==> src/rtl/dp_mem_tdp.sv <==
// dp_mem_tdp: true dual-port memory with byte-lane writes and a read pipeline.
//
// After every reset an INIT sweep writes zero to each word, one per cycle;
// both ports stay not-ready until the sweep completes. In RUN either port may
// read or write on any cycle.
//
// Ports (x = a | b, identical):
//   clk, rst       rising-edge clock, synchronous active-low reset
//   x_valid        request present
//   x_wr_en        1 = write, 0 = read
//   x_addr         word address (>= MEM_DEPTH: write dropped, read returns 0)
//   x_wr_data      write data
//   x_be           per-lane write enables
//   x_ready        request can be accepted (high only in RUN)
//   x_rdata        read data, held between rvalid pulses
//   x_rvalid       one-cycle strobe per accepted read
//   init_done      clear sweep finished
module dp_mem_tdp #(
    parameter int unsigned MEM_DEPTH  = 16,
    parameter int unsigned MEM_WIDTH  = 32,
    parameter int unsigned ADD_WIDTH  = 4,
    parameter int unsigned LANE_WIDTH = 8,
    parameter int unsigned RD_LATENCY = 1,
    localparam int unsigned NUM_LANES = MEM_WIDTH / LANE_WIDTH
) (
    input  logic                 clk,
    input  logic                 rst,

    input  logic                 a_valid,
    input  logic                 a_wr_en,
    input  logic [ADD_WIDTH-1:0] a_addr,
    input  logic [MEM_WIDTH-1:0] a_wr_data,
    input  logic [NUM_LANES-1:0] a_be,
    output logic                 a_ready,
    output logic [MEM_WIDTH-1:0] a_rdata,
    output logic                 a_rvalid,

    input  logic                 b_valid,
    input  logic                 b_wr_en,
    input  logic [ADD_WIDTH-1:0] b_addr,
    input  logic [MEM_WIDTH-1:0] b_wr_data,
    input  logic [NUM_LANES-1:0] b_be,
    output logic                 b_ready,
    output logic [MEM_WIDTH-1:0] b_rdata,
    output logic                 b_rvalid,

    output logic                 init_done
);

    localparam int unsigned AW1     = ADD_WIDTH + 1;
    localparam int unsigned NPORTS  = 2;

    typedef enum logic {
        ST_INIT = 1'b0,
        ST_RUN  = 1'b1
    } state_t;

    state_t               state_q, state_d;
    logic [ADD_WIDTH-1:0] ptr_q, ptr_d;
    logic                 ready_q;
    logic                 init_done_q;

    logic [MEM_WIDTH-1:0] mem [MEM_DEPTH];

    // Per-port views so both ports share one body of logic; index 0 = A, 1 = B.
    logic [NPORTS-1:0]    p_valid;
    logic [NPORTS-1:0]    p_wr_en;
    logic [ADD_WIDTH-1:0] p_addr   [NPORTS];
    logic [MEM_WIDTH-1:0] p_wdata  [NPORTS];
    logic [NUM_LANES-1:0] p_be     [NPORTS];
    logic [NPORTS-1:0]    p_in_range;
    logic [NPORTS-1:0]    p_rd_acc;
    logic [NPORTS-1:0]    p_wr_acc;
    logic [MEM_WIDTH-1:0] p_rd_word [NPORTS];

    // Read pipeline: stage 0 captures at acceptance, output register follows the last stage.
    logic [RD_LATENCY-1:0] pipe_v [NPORTS];
    logic [MEM_WIDTH-1:0]  pipe_d [NPORTS][RD_LATENCY];
    logic [NPORTS-1:0]     rvalid_q;
    logic [MEM_WIDTH-1:0]  rdata_q [NPORTS];

    assign p_valid    = {b_valid, a_valid};
    assign p_wr_en    = {b_wr_en, a_wr_en};
    assign p_addr[0]  = a_addr;
    assign p_addr[1]  = b_addr;
    assign p_wdata[0] = a_wr_data;
    assign p_wdata[1] = b_wr_data;
    assign p_be[0]    = a_be;
    assign p_be[1]    = b_be;

    // State register and registered status outputs.
    always_ff @(posedge clk) begin
        if (!rst) begin
            state_q     <= ST_INIT;
            ptr_q       <= '0;
            ready_q     <= 1'b0;
            init_done_q <= 1'b0;
        end else begin
            state_q     <= state_d;
            ptr_q       <= ptr_d;
            ready_q     <= (state_d == ST_RUN);
            init_done_q <= (state_d == ST_RUN);
        end
    end

    // Next-state: sweep one word per cycle, then stay in RUN until reset.
    always_comb begin
        state_d = state_q;
        ptr_d   = ptr_q;
        case (state_q)
            ST_INIT: begin
                if (ptr_q == ADD_WIDTH'(MEM_DEPTH - 1)) begin
                    state_d = ST_RUN;
                end else begin
                    ptr_d = ptr_q + 1'b1;
                end
            end
            ST_RUN:  state_d = ST_RUN;
            default: state_d = ST_INIT;
        endcase
    end

    // Request decode and asynchronous array read (pre-write contents).
    always_comb begin
        p_in_range = '0;
        p_rd_acc   = '0;
        p_wr_acc   = '0;
        for (int p = 0; p < NPORTS; p++) begin
            p_rd_word[p]  = '0;
            p_in_range[p] = ({1'b0, p_addr[p]} < AW1'(MEM_DEPTH));
            p_rd_acc[p]   = p_valid[p] && ready_q && !p_wr_en[p];
            p_wr_acc[p]   = p_valid[p] && ready_q && p_wr_en[p] && p_in_range[p];
            if (p_in_range[p]) begin
                p_rd_word[p] = mem[p_addr[p]];
            end
        end
    end

    // Array writes. B is applied before A so A's enabled lanes win a collision.
    always_ff @(posedge clk) begin
        if (rst) begin
            if (state_q == ST_INIT) begin
                mem[ptr_q] <= '0;
            end
            for (int p = NPORTS - 1; p >= 0; p--) begin
                if (p_wr_acc[p]) begin
                    for (int l = 0; l < NUM_LANES; l++) begin
                        if (p_be[p][l]) begin
                            mem[p_addr[p]][l*LANE_WIDTH +: LANE_WIDTH] <=
                                p_wdata[p][l*LANE_WIDTH +: LANE_WIDTH];
                        end
                    end
                end
            end
        end
    end

    // Read pipeline; reset flushes in-flight reads. rdata only moves on a valid beat.
    always_ff @(posedge clk) begin
        if (!rst) begin
            rvalid_q <= '0;
            for (int p = 0; p < NPORTS; p++) begin
                pipe_v[p]  <= '0;
                rdata_q[p] <= '0;
                for (int s = 0; s < RD_LATENCY; s++) begin
                    pipe_d[p][s] <= '0;
                end
            end
        end else begin
            for (int p = 0; p < NPORTS; p++) begin
                pipe_v[p][0] <= p_rd_acc[p];
                pipe_d[p][0] <= p_rd_word[p];
                for (int s = 1; s < RD_LATENCY; s++) begin
                    pipe_v[p][s] <= pipe_v[p][s-1];
                    pipe_d[p][s] <= pipe_d[p][s-1];
                end
                rvalid_q[p] <= pipe_v[p][RD_LATENCY-1];
                if (pipe_v[p][RD_LATENCY-1]) begin
                    rdata_q[p] <= pipe_d[p][RD_LATENCY-1];
                end
            end
        end
    end

    assign a_ready   = ready_q;
    assign b_ready   = ready_q;
    assign a_rdata   = rdata_q[0];
    assign b_rdata   = rdata_q[1];
    assign a_rvalid  = rvalid_q[0];
    assign b_rvalid  = rvalid_q[1];
    assign init_done = init_done_q;

endmodule

==> config.mk <==
export PLATFORM = asap7
export DESIGN_NAME = dp_mem_tdp
export DESIGN_NICKNAME = d
export VERILOG_FILES = /design/src/rtl/dp_mem_tdp.sv
export SDC_FILE = /design/constraint.sdc
export NUM_CORES = 1
export LEC_CHECK = 0
export BUFFER_PORTS_ARGS = -buffer_cell BUFx2_ASAP7_75t_R
export CAP_MARGIN = 0
export CELL_PAD_IN_SITES_DETAIL_PLACEMENT = 2
export CELL_PAD_IN_SITES_GLOBAL_PLACEMENT = 2
export CORE_ASPECT_RATIO = 0.7
export CORE_MARGIN = 1
export CORE_UTILIZATION = 44
export CORNER = WC
export DETAILED_ROUTE_END_ITERATION = 7
export GPL_ROUTABILITY_DRIVEN = 0
export HOLD_SLACK_MARGIN = 8.0
export PLACE_DENSITY = 0.95
export SLEW_MARGIN = 20
export SYNTH_ARGS = -nofsm -noshare
export SYNTH_HDL_FRONTEND = slang
export SYNTH_SLANG_ARGS = --single-unit
==> constraint.sdc <==
# times in ps, capacitances in fF
create_clock -name clk -period 945 [get_ports clk]
set_input_delay 47.25 -clock clk [delete_from_list [all_inputs] [get_ports clk]]
set_output_delay 47.25 -clock clk [all_outputs]
set_load 5 [all_outputs]
Word-level counts from Yosys, hierarchy flattened --
Memory sizes are Yosys's and may differ from the RTL's. Cells that the tools add are included.
Operators by class: $add $sub $neg 1, multipliers 0, divide/modulo/power cells 0, $lt $le $gt $ge 0, eq/ne operators 1, shift operators 0, mux-type cells 54, bitwise logic cells 8, reduce and logical (&&, ||, !) cells 10
Operator list (count):
- $mux 32 | 5
- $mux 1 | 46
- $reduce_or 32->1 | 1
- $mux 4 | 2
- $logic_and 1x1->1 | 6
- $or 1x1->1 | 6
- $add 4x1->4 const B | 1
- $eq 4x4->1 const B | 1
- $logic_not 1->1 | 2
- $not 1->1 | 2
- $pmux 1 s2 | 1
- $reduce_and 2->1 | 1
Storage, ports and cells: flip-flop bits (word level) 7, latch bits 0, memory bits (writable) 642, ROM bits 0, bits of input ports 86, word-level logic and storage cells 81, memories 4
Memory list:
- mem | depth 16, bits a word 32, read ports 2, clocked after memory_dff 0, wr ports 2, line 63 | logic [MEM_WIDTH-1:0] mem [MEM_DEPTH];
- pipe_d | depth 2, bits a word 32, read ports 2, clocked after memory_dff 0, wr ports 2, line 78 | logic [MEM_WIDTH-1:0] pipe_d [NPORTS][RD_LATENCY];
- rdata_q | depth 2, bits a word 32, read ports 2, clocked after memory_dff 0, wr ports 2, line 80 | logic [MEM_WIDTH-1:0] rdata_q [NPORTS];
- pipe_v | depth 2, bits a word 1, read ports 2, clocked after memory_dff 0, wr ports 2, line 77 | logic [RD_LATENCY-1:0] pipe_v [NPORTS];

Depth between registers and ports, before layout --
Gate-level depths: netlist of the first run.
depth in word-level cells 7, gate-level depth with buffers 10, mapped depth without buffers 5

Least setup slack after synthesis of the first run --
OpenSTA, ideal clock, no wires.
path kind reg2reg, start point register, netlist name init_done, end point memory mem[15][5], setup time 28.3 ps, arrival time 486.0 ps, slack 430.7 ps, stages on the path, launching flop included 9, buffers on the path 3, clock period less this slack 514.3 ps, path through DFFHQNx1 > INVx2 > BUFx3 > BUFx4f > AND3x2 > AOI211x1 > BUFx3 > NAND2x1 > OA21x2
RTL lines (line):
- end, declared | 63

==> results.txt, run 1 <==
- The run finished with clean final reports.
- Nature of the critical path endpoint: register
- Placeable core area: 0.001462 mm2
* Clock latency on the worst-skew pair: 127 ps
* Ant. Diodes: 0
* Port Buffer Count: 154
* Setup WS pre-CTS: 230.7 ps
- Standby leakage power: 8904 nW
- Post-synthesis share of cell area spent on full adders, half adders and majority gates: 0%
* Global route overflow: 0
- Instance count of the mapped netlist: 5908
- Seq/Total Area, Yosys: 29.09%
* Clock transition at path regs: 26 ps
* Resized cells post-CTS: 0
- Power share of the sequential group: 44.0%
- At the end of the flow, the number of nets in the layout was 5626.
* Largest vdd supply drop: 1.473 mV
- Die Outline Area: 0.001639 mm2
- Switching power: 0.0005372 W
- Crit path DAT: 844 ps
* Flip-flop and latch area: 189.2 um2
* Compound-gate portion of the synthesized area: 27.71%
- First-pass GRT wire length: 33220 um
- Vias in the first global route: 50.75k
- Buffers added to address setup during post-CTS repair amount to 0.
- Max-cap violations in this run came to 0.
- Post-DR vias/cell: 9.913
- Setup total negative slack on the finished layout was measured at 0 ps.
- Number of synthesized register bits: 649
- WL final: 24280 um
- Traced cell by cell, the critical path runs through INVx2 -> AND4x1 -> BUFx6f -> BUFx3 -> NAND2x1 -> AO21x1 -> OA21x2.
- Floorplan die height: 34.17 um
- The largest single stage delay on the critical path is 178 ps.
- In the routed design, unresolved DRC markers number 0.
* Number of nets with antenna violations after detailed routing: 0
- The tree is rooted in a BUFx16f.
- At the worst endpoint, the required time is 1060 ps.
- Int Pwr: 0.001399 W
* Quantity of hold-fixing buffers added after cts: 15
- The library cells used most frequently in the layout, excluding fill and tap cells, are NAND2x1, OA211x2, DFFHQNx1, OR3x1, INVx1.
- For this block, the initial DRC count from the detailed router was 1849.
- Post-detailed-placement half-perimeter wirelength: 16080 um
* Share of total power in combinational logic: 24.3%
* Number of library cell types mapped by synthesis: 33
- Final setup violation count: 0
- Category of the worst setup path launch point: register
* Total vias in the final route: 58.11k
* Basic-gate share of the synthesized area counting and, or, nand and nor cells: 31.07%
* Most frequent standard cell in the layout excluding fill and tap cells: NAND2x1
* Footprint of the multi-input gates: 382.3 um2
- CTS buffer count: 37
* Routed length per placed instance: 4.141 um
- Maximum clock frequency: 1.371 GHz
* Cell area power density: 2972 mW/mm2
- Synthesized netlist net count: 5994
* Hold Crit Class: input pin to register
- In this run the cell area of the synthesized design comes to 650.5 um2.
* Switching Fraction: 27.62%
- The worst path uses 77.16% of the clock period.
- Final Max Slew Viols: 0
- The completed layout was analyzed and its total power is 0.001945 W.
* H-tree level count: 2
- Of the cells placed in the final design, the portion with a size suffix greater than 1 is 31.35%.
- The die is 47.96 um wide.
* Power share of the clock group: 31.8%
- The floorplan has 118 rows.
* Total routing resource utilization after global routing: 16.62%
* Register-to-register setup slack: 216 ps
- Entering global routing, the biggest net connects 104 pins.
- The worst setup path is of the register to register kind.
* Slowest-stage cell, CP: AND4x1
* Unrepaired setup endpoints after global routing: false
- First drt pass iteration count: 4
- By area, the combinational part of the netlist is dominated by simple AND/OR/NAND/NOR gates.
* Max Fanout on Critical Path: 36
* Final hold violation count: 0
* Slew HR: 17.34%
* Starting Density: 44.48%
- For this run, the number of Yosys warnings is 1.
- TritonCTS built the clock tree.
* Final critical path time including I/O delays and setup: 729.2 ps
- Compared with the post-synthesis result, the final layout area differs by 0.5851%.
* Post-route setup slack: 215.8 ps
* I/O pin total: 155
- The synthesized netlist devotes 0% of its cell area to XOR and XNOR gates.
- For the final database, setup skew stands at 11.76 ps.
- In this run the deepest clock path goes through 3 buffers.
- For the pin with the worst max-slew slack, the measured transition is 264.5 ps.
- Number of fill cells: 9337
- The average instance in the mapped netlist occupies 0.1101 um2.
* CTS Sinks: 649
[synthesized netlist by cell type (all sizes together)]
library cell	instances	area share, %
BUF	705	8.3
NAND2	672	9.0
OA211	664	12
DFFHQN	649	29
OR3	641	8.6
INV	563	3.8
AO21	536	7.2
AND3	535	7.2
OA21	491	7.7
AND2	113	1.5
OR2	89	1.2
OR5	65	1.2
NOR2	61	0.82
AND4	39	0.61
OR4	25	0.39
AO22	15	0.30
AO32	13	0.23
NOR3	8	0.20
OA22	8	0.18
AND5	7	0.23
AOI211	4	0.11
AOI21	4	0.072
NAND3	1	0.045
[logic make-up after synthesis]
family | count (synthesis)
flip-flops | 649
AO/OA/AOI/OAI | 1735
buffers and inverters | 1268
AND/OR/NAND/NOR | 2256
[worst max-delay path, delay by kind of cell, from the launching register on]
family / cells / cell delay (ps)
buffers and inverters: 3 / 254
and+or+nand+nor: 2 / 226
AOI/OAI and AO/OA: 2 / 88
DFF: 1 / 111
[path summary, 6_finish.rpt]
kind,depth (start not counted),startpoint,end
max,7,init_done,mem[6][7]
min,2,a_wr_data[2],mem[0][2]
max reg2reg,7,init_done,mem[6][7]
min reg2reg,2,pipe_d[0][59],rdata_q[0][59]
[metrics by stage]
stage	instances	hold slack [ps]	utilization, %	area [um2]
4_1_cts	5837	8.482	44.34	648.5
3_5_place_dp	5757	89.36	42.85	626.6
3_3_place_gp	5751	86.02	42.80	625.8
2_1_floorplan	5908	52.63	-	650.5
5_1_grt	5862	16.71	44.74	654.3
6_report	5862	15.72	44.74	654.3
[sequential cells by signal, summed over array words and instances (netlist names)]
signal     cells
pipe_d        64
rvalid_q       2
mem          512
ptr_q          4
rdata_q       64
init_done      1
pipe_v         2
[layout make-up]
class                           count  area share, %
Multi-Input combinational cell   3991          58.44
Sequential cell                   649          28.92
Timing Repair Buffer              298          4.345
Inverter                          563          3.802
Clock buffer                       57          3.004
Tap cell                          296          1.319
Clock inverter                      8         0.1716
[metal layers]
metal / GRT usage (%) / wire, um / vias to the layer above
M1: - / - / 19725
M2: 40.22 / 8417 / 32130
M3: 30.94 / 10850 / 5700
M4: 7.542 / 4394 / 520
M5: 2.745 / 576 / 31
M6: 0 / 30 / 2
M7: 0 / 3 / -
[power groups by stage]
stage | Sequential, W | Combinational [W] | Clock, W
floorplan | 0.000856 | 0.000421 | 0
global placement | 0.000870 | 0.000440 | 0
detailed placement | 0.000873 | 0.000451 | 0
CTS | 0.000853 | 0.000456 | 0.000613
global route | 0.000858 | 0.000484 | 0.000632
finish | 0.000855 | 0.000472 | 0.000618
Note: power is estimated with default switching activity, not from simulation.
==> run 2, diff against run 1 <==
- CORE_UTILIZATION: 44 -> 40
- PLACE_DENSITY: 0.95 -> 0.9
- clock period: 945 -> 750 ps (I/O delays scaled with it)
==> results.txt, run 2 (synthesis results as in run 1) <==
- The flow ran to the end, and the final reports show no timing, DRC or antenna violations.
- The number of buffers inserted during clock tree synthesis is 38 (+2.7%).
- Largest vdd supply drop: 2.865 mV (+95%)
- The total die area was 0.001794 mm2 (+9.5%).
- The number of optimization iterations in the first detailed-route pass is 8 (+4).
- Standby leakage power: 8880 nW (-0.27%)
- Required @ worst endpoint: 862 ps (-199 ps)
- Highest cell delay on the worst timing path: 105 ps (-73 ps)
* First-pass GRT wire length: 32940 um (-0.82%)
- H-tree level count: 2 (unchanged)
- The startpoint identified for the worst hold timing path is b_wr_en.
- The insertion delay to the later sink of the worst-skew pair was 124 ps (-3 ps).
- The total number of placement rows came to 124 (+5.1%).
- The core area was 0.001613 mm2 (+10%).
- The fill cell total of the finished layout was 10.12k (+8.4%).
- On the critical path, the stage with the largest delay is an instance of DFFHQNx1.
* Final critical path time including I/O delays and setup: 689.3 ps (-39.83 ps)
* Setup Fix Bufs, Post-CTS: 0 (unchanged)
- Bufs on Longest Clock Path: 3 (unchanged)
- Total number of nets in the final design: 5634 (+0.14%)
- The final worst clock skew is 12.12 ps (+0.3644 ps).
- The headroom to the max-slew limit is 11.26% (-6.1 points).
- Total routing resource utilization after global routing: 15.03% (-1.6 points)
* Initial drt markers: 2095 (+13%)
- Worst-path cell chain: INVx2 -> BUFx2 -> AND4x1 -> BUFx6f -> AND2x2 -> NOR2x1 -> OA21x2
- The count of buffers from port buffering came to 154 (unchanged).
* Post-detailed-placement half-perimeter wirelength: 16040 um (-0.27%)
- Final clock period utilization by the worst path: 91.91% (+15 points)
- The largest net degree at the start of global routing came to 113 (+8.7%).
- The footprint of the flip-flops and latches came to 189.2 um2 (unchanged).
- The largest registers in the layout are mem (512), pipe_d (64), rdata_q (64).
* Share of layout cells above drive strength 1: 31.46% (+0.11 points)
- Die boundary width: 50.20 um (+4.7%)
* Final setup violation count: 0 (unchanged)
- The total wire length after detailed routing came to 23650 um (-2.6%).
- Routed length per placed instance: 4.017 um (-3.0%)
- Post-synthesis to final-layout area growth: 0.5268% (about the same)
- STA classifies the critical path endpoint as a register.
- The worst setup path is of the register to register kind.
- Unrepaired setup endpoints after global routing: false
* Floorplan die height: 35.74 um (+4.6%)
* Remaining design rule violation count: 0 (unchanged)
- The number of nets still failing antenna checks after routing is 0 (unchanged).
- Starting Density: 40.34% (-4.1 points)
- The length of routed M3 wiring was 10200 um (-6.0%).
- The total power density per cell area came to 3740 mW/mm2 (+26%).
- Vias in the first global route: 49.86k (-1.7%)
* Final Max Slew Viols: 0 (unchanged)
* Detailed-routing wirelength on M2: 8811 um (+4.7%)
* Worst hold margin: 27.50 ps (+11.78 ps)
- The total number of clock tree sinks was 649 (unchanged).
- The clock transition at the registers of the reported paths came to 23 ps (-3 ps).
* Largest Register: mem
- The I/O pin count was 155 (unchanged).
- The worst-margin pin slew was 284.0 ps (+19.45 ps).
* TritonCTS clock tree: built
* Category of the worst setup path launch point: register
* Hold Crit Class: input pin to register
- The hold violation total from the final report came to 0 (unchanged).
- Post-DR vias/cell: 9.715 (-2.0%)
- In this run the critical register-to-register path is launched from init_done.
- The highest clock rate is 1.451 GHz (+5.8%).
- Largest register FFs: 512 (unchanged)
- Most frequent standard cell in the layout excluding fill and tap cells: NAND2x1
* Maximum capacitance violations: 0 (unchanged)
- Most frequent cells in the layout: NAND2x1, OA211x2, DFFHQNx1, OR3x1, INVx1
* Uppermost layer routed: M6
* Max Fanout on Critical Path: 82 (+130%)
- The via count came to 57.18k (-1.6%).
- Crit path DAT: 801 ps (-43 ps)
- The M4 layer wire length in the routed design came to 3999 um (-9.0%).
* Global route overflow: 0 (unchanged)
- The area of the multi-input gates is 382.3 um2 (unchanged).
* Ant. Diodes: 0 (unchanged)
* CTS Root Cell: BUFx16f
* Total negative slack for setup checks: 0 ps (unchanged)
* Worst setup path start: init_done
run 2: per-layer routing:
metal / track usage [%] / vias to the layer above
M7: 0 / -
M3: 27.29 / 5231
M4: 6.299 / 434
M1: - / 19741
M5: 2.379 / 22
M6: 0.05834 / 0
M2: 37.64 / 31756
run 2: critical path: cells and delay by family, from the launching register on:
| kind | cells | cell delay (ps) |
|---|---|---|
| buf+inv | 3 | 238 |
| compound gates | 1 | 51 |
| simple gates | 3 | 225 |
| flops | 1 | 105 |
run 2: repair_timing:
action                    in CTS  in global routing
gates resized for setup        0                  0
hold endpoints to repair      26                  0
hold buffers                  19                  0
run 2: layout make-up:
cell class | count | area share (%)
Clock inverter | 12 | 0.1583
Clock buffer | 55 | 3.037
Inverter | 563 | 3.804
Sequential cell | 649 | 28.94
Multi-Input combinational cell | 3991 | 58.47
Tap cell | 311 | 1.387
Timing Repair Buffer | 305 | 4.205
run 2: final timing paths:
kind             endpoint  slack (ps)  depth (start not counted)
min          pipe_v[0][1]          27                          5
max reg2reg    mem[1][25]          61                          7
min reg2reg    mem[15][3]         111                          2
max            mem[1][25]          61                          7
run 2: report_power, final:
| part | leakage (nW) | internal (W) | switching (W) | total, W |
|---|---|---|---|---|
| sequential | 1790 | 0.000989 | 0.0000831 | 0.00107 |
| combinational | 6630 | 0.000308 | 0.000275 | 0.000589 |
| clock | 457 | 0.000472 | 0.000310 | 0.000783 |
run 2: metrics by stage:
| step | power (W) | setup slack, ps | instances | utilization (%) | instance area, um2 |
|---|---|---|---|---|---|
| 6_report | 0.002446 | 60.66 | 5886 | 40.55 | 653.9 |
| 5_1_grt | 0.002489 | 48.59 | 5886 | 40.55 | 653.9 |
| 4_1_cts | 0.002424 | 101.1 | 5876 | 40.39 | 651.4 |
| 3_5_place_dp | 0.001666 | 105.5 | 5790 | 39.01 | 629.1 |
| 3_3_place_gp | 0.001650 | 121.7 | 5778 | 38.89 | 627.2 |
| 2_1_floorplan | 0.001607 | 235.7 | 5908 | - | 650.5 |
==> run 3, diff against run 2 <==
- MAX_ROUTING_LAYER: not set -> M5
- PLACE_DENSITY: 0.9 -> 0.81
==> results.txt, run 3 (synthesis results as in run 1) <==
- Run status: complete, no violations
- Number of nets with antenna violations after detailed routing: 0 (unchanged)
- Ant. Diodes: 0 (unchanged)
- The internal cell power is 0.001792 W (+1.3%).
* Switching power: 0.0006692 W (+0.21%)
- Largest register FFs: 512 (unchanged)
- In this run the worst hold path is classified as input pin to register.
- The via count was 56.73k (-0.79%).
- The buffer levels on the longest clock path was 3 (unchanged).
* Post-route setup slack: 75.86 ps (+15.20 ps)
- In the final layout, the registers with the most flip-flops are mem (512), pipe_d (64), rdata_q (64).
* I/O pin total: 155 (unchanged)
- The worst setup path is captured at a register.
* Final setup violation count: 0 (unchanged)
- The detailed-placement wirelength estimate came to 16220 um (+1.2%).
* Crit path DAT: 784 ps (-17 ps)
- The share of power burned in combinational logic was 23.7% (-0.4 points).
* Starting Density: 40.34% (unchanged)
- The required time at the worst-slack endpoint was 860 ps (-2 ps).
- Remaining design rule violation count: 0 (unchanged)
- The count of nets after finishing came to 5637 (+0.053%).
- The routed length per instance was 4.043 um (+0.63%).
- Global route overflow: 0 (unchanged)
- Post-layout total power: 0.002470 W (+1.0%)
* Placement Rows: 124 (unchanged)
- Maximum capacitance violations: 0 (unchanged)
- Final Max Slew Viols: 0 (unchanged)
- Sum of M3 wire segment lengths after detailed routing: 10180 um (-0.19%)
- The total wire length after detailed routing came to 23820 um (+0.72%).
- The total instance count after detailed placement is 5795 (+0.086%).
- The final setup TNS was 0 ps (unchanged).
* Most frequent cells in the layout: NAND2x1, OA211x2, DFFHQNx1, OR3x1, INVx1
- Standby leakage power: 8879 nW (about the same)
- The violation count after the first detailed-route iteration came to 1822 (-13%).
* Length of routed M4 wiring: 3548 um (-11%)
- Clock transition at path regs: 25 ps (+2 ps)
* Post-synthesis to final-layout area growth: 0.5872% (about the same)
* Non-Filler Instances: 5891 (+0.085%)
* H-tree level count: 2 (unchanged)
- Pin count of the biggest net entering global routing: 105 (-7.1%)
- The total die area was 0.001794 mm2 (unchanged).
- The worst slack at placement is 113.0 ps (+7.432 ps).
* Die boundary width: 50.20 um (unchanged)
- Total routing resource utilization after global routing: 19.70% (+4.7 points)
- The library cell used most frequently in the layout, excluding fill and tap cells, is NAND2x1.
* Setup Crit Path Kind: register to register
- Slew at the pin with the worst max-slew slack: 274.2 ps (-9.766 ps)
* Unrepaired setup endpoints after global routing: false
* TritonCTS clock tree: built
* Power share of the clock group: 32.9% (+0.9 points)
* CTS Sinks: 649 (unchanged)
- The post-route M2 wirelength is 9783 um (+11%).
- Vias in the first global route: 49.40k (-0.92%)
* First drt pass iteration count: 5 (-3)
- Placement-stage cell area: 628.9 um2 (about the same)
- The ratio of final minimum period to clock period was 89.88% (-2.0 points).
- Clock latency on the worst-skew pair: 123 ps (about the same)
- The via-per-instance ratio came to 9.631 (-0.87%).
- Port Buffer Count: 154 (unchanged)
- Floorplan die height: 35.74 um (unchanged)
* Largest vdd supply drop: 2.603 mV (-9.1%)
- Maximum clock frequency: 1.483 GHz (+2.3%)
- Share of layout cells above drive strength 1: 31.52% (+0.061 points)
- The worst setup path is launched from a register.
- CTS buffer count: 39 (+2.6%)
- CTS Root Cell: BUFx16f
* Power share of the sequential group: 43.4% (-0.5 points)
- The core area is 0.001613 mm2 (unchanged).
* Largest Register: mem
- The first-pass GRT wire length is 32970 um (about the same).
- Cell area power density: 3775 mW/mm2 (+0.94%)
* Clock skew after layout: 11.45 ps (-0.6729 ps)
- Final cell area excluding filler cells: 654.3 um2 (about the same)
- Max Fanout on Critical Path: 92 (+12%)
- The headroom to the max-slew limit came to 14.31% (+3.1 points).
- Final hold violation count: 0 (unchanged)
- The final critical-path required period came to 674.1 ps (-15.20 ps).
- The switching part of the total power is 27.09% (-0.21 points).
run 3: cell types whose count changed in the layout (fill, tap and decap cells not counted), moves of 2 or more:
cell     before  now
BUFx10        3    8
BUFx16f      11    7
BUFx3        18   22
BUFx2       234  237
BUFx4f       10    7
INVx3        11    9
run 3: worst max-delay path, stage by stage, from the launching register on:
cell	delay, ps
DFFHQNx1	108
INVx2	90
AND4x1	111
BUFx6f	87
AND2x2	85
NOR2x1	58
OA21x2	53
run 3: metrics by stage:
stage                     util [%]  hold slack [ps]
after global routing         40.57            20.69
final                        40.57            31.07
after global placement       38.93            78.88
after floorplan                  -            42.88
after CTS                    40.45            11.20
after detailed placement     38.99            81.13
run 3: repair_timing:
action / in CTS / in global routing
hold endpoints to repair: 26 / 0
setup buffers: 0 / 0
hold buffers: 18 / 0
resized for setup: 0 / 0
run 3: layout make-up:
class / count / area, um2
Inverter: 563 / 24.87
Multi-Input combinational cell: 3991 / 382.3
Timing Repair Buffer: 307 / 26.61
Tap cell: 311 / 9.069
Clock buffer: 58 / 20.82
Fill cell: 10282 / 958.3
Sequential cell: 649 / 189.2
Clock inverter: 12 / 1.356
run 3: power groups by stage:
stage	Clock, W	Sequential [W]	Combinational (W)
floorplan	0	0.00108	0.000529
global placement	0	0.00109	0.000561
detailed placement	0	0.00110	0.000570
CTS	0.000812	0.00107	0.000575
global route	0.000839	0.00108	0.000607
finish	0.000813	0.00107	0.000586
run 3: worst paths after layout:
| path | from | end | slack, ps | depth (start not counted) |
|---|---|---|---|---|
| setup / recovery | init_done | mem[3][21] | 76 | 6 |
| hold / removal | b_wr_en | pipe_v[0][1] | 31 | 5 |
| hold reg to reg | mem[15][29] | mem[15][29] | 111 | 2 |
| setup reg to reg | init_done | mem[3][21] | 76 | 6 |
run 3: layer usage:
| metal | vias up | track usage, % | share of wire [%] |
|---|---|---|---|
| M1 | 19750 | - | - |
| M2 | 32199 | 40.40 | 41 |
| M3 | 4536 | 27.43 | 43 |
| M4 | 249 | 5.004 | 15 |
| M5 | 0 | 1.243 | 1.3 |
| M6 | 0 | - | 0 |
| M7 | - | - | 0 |
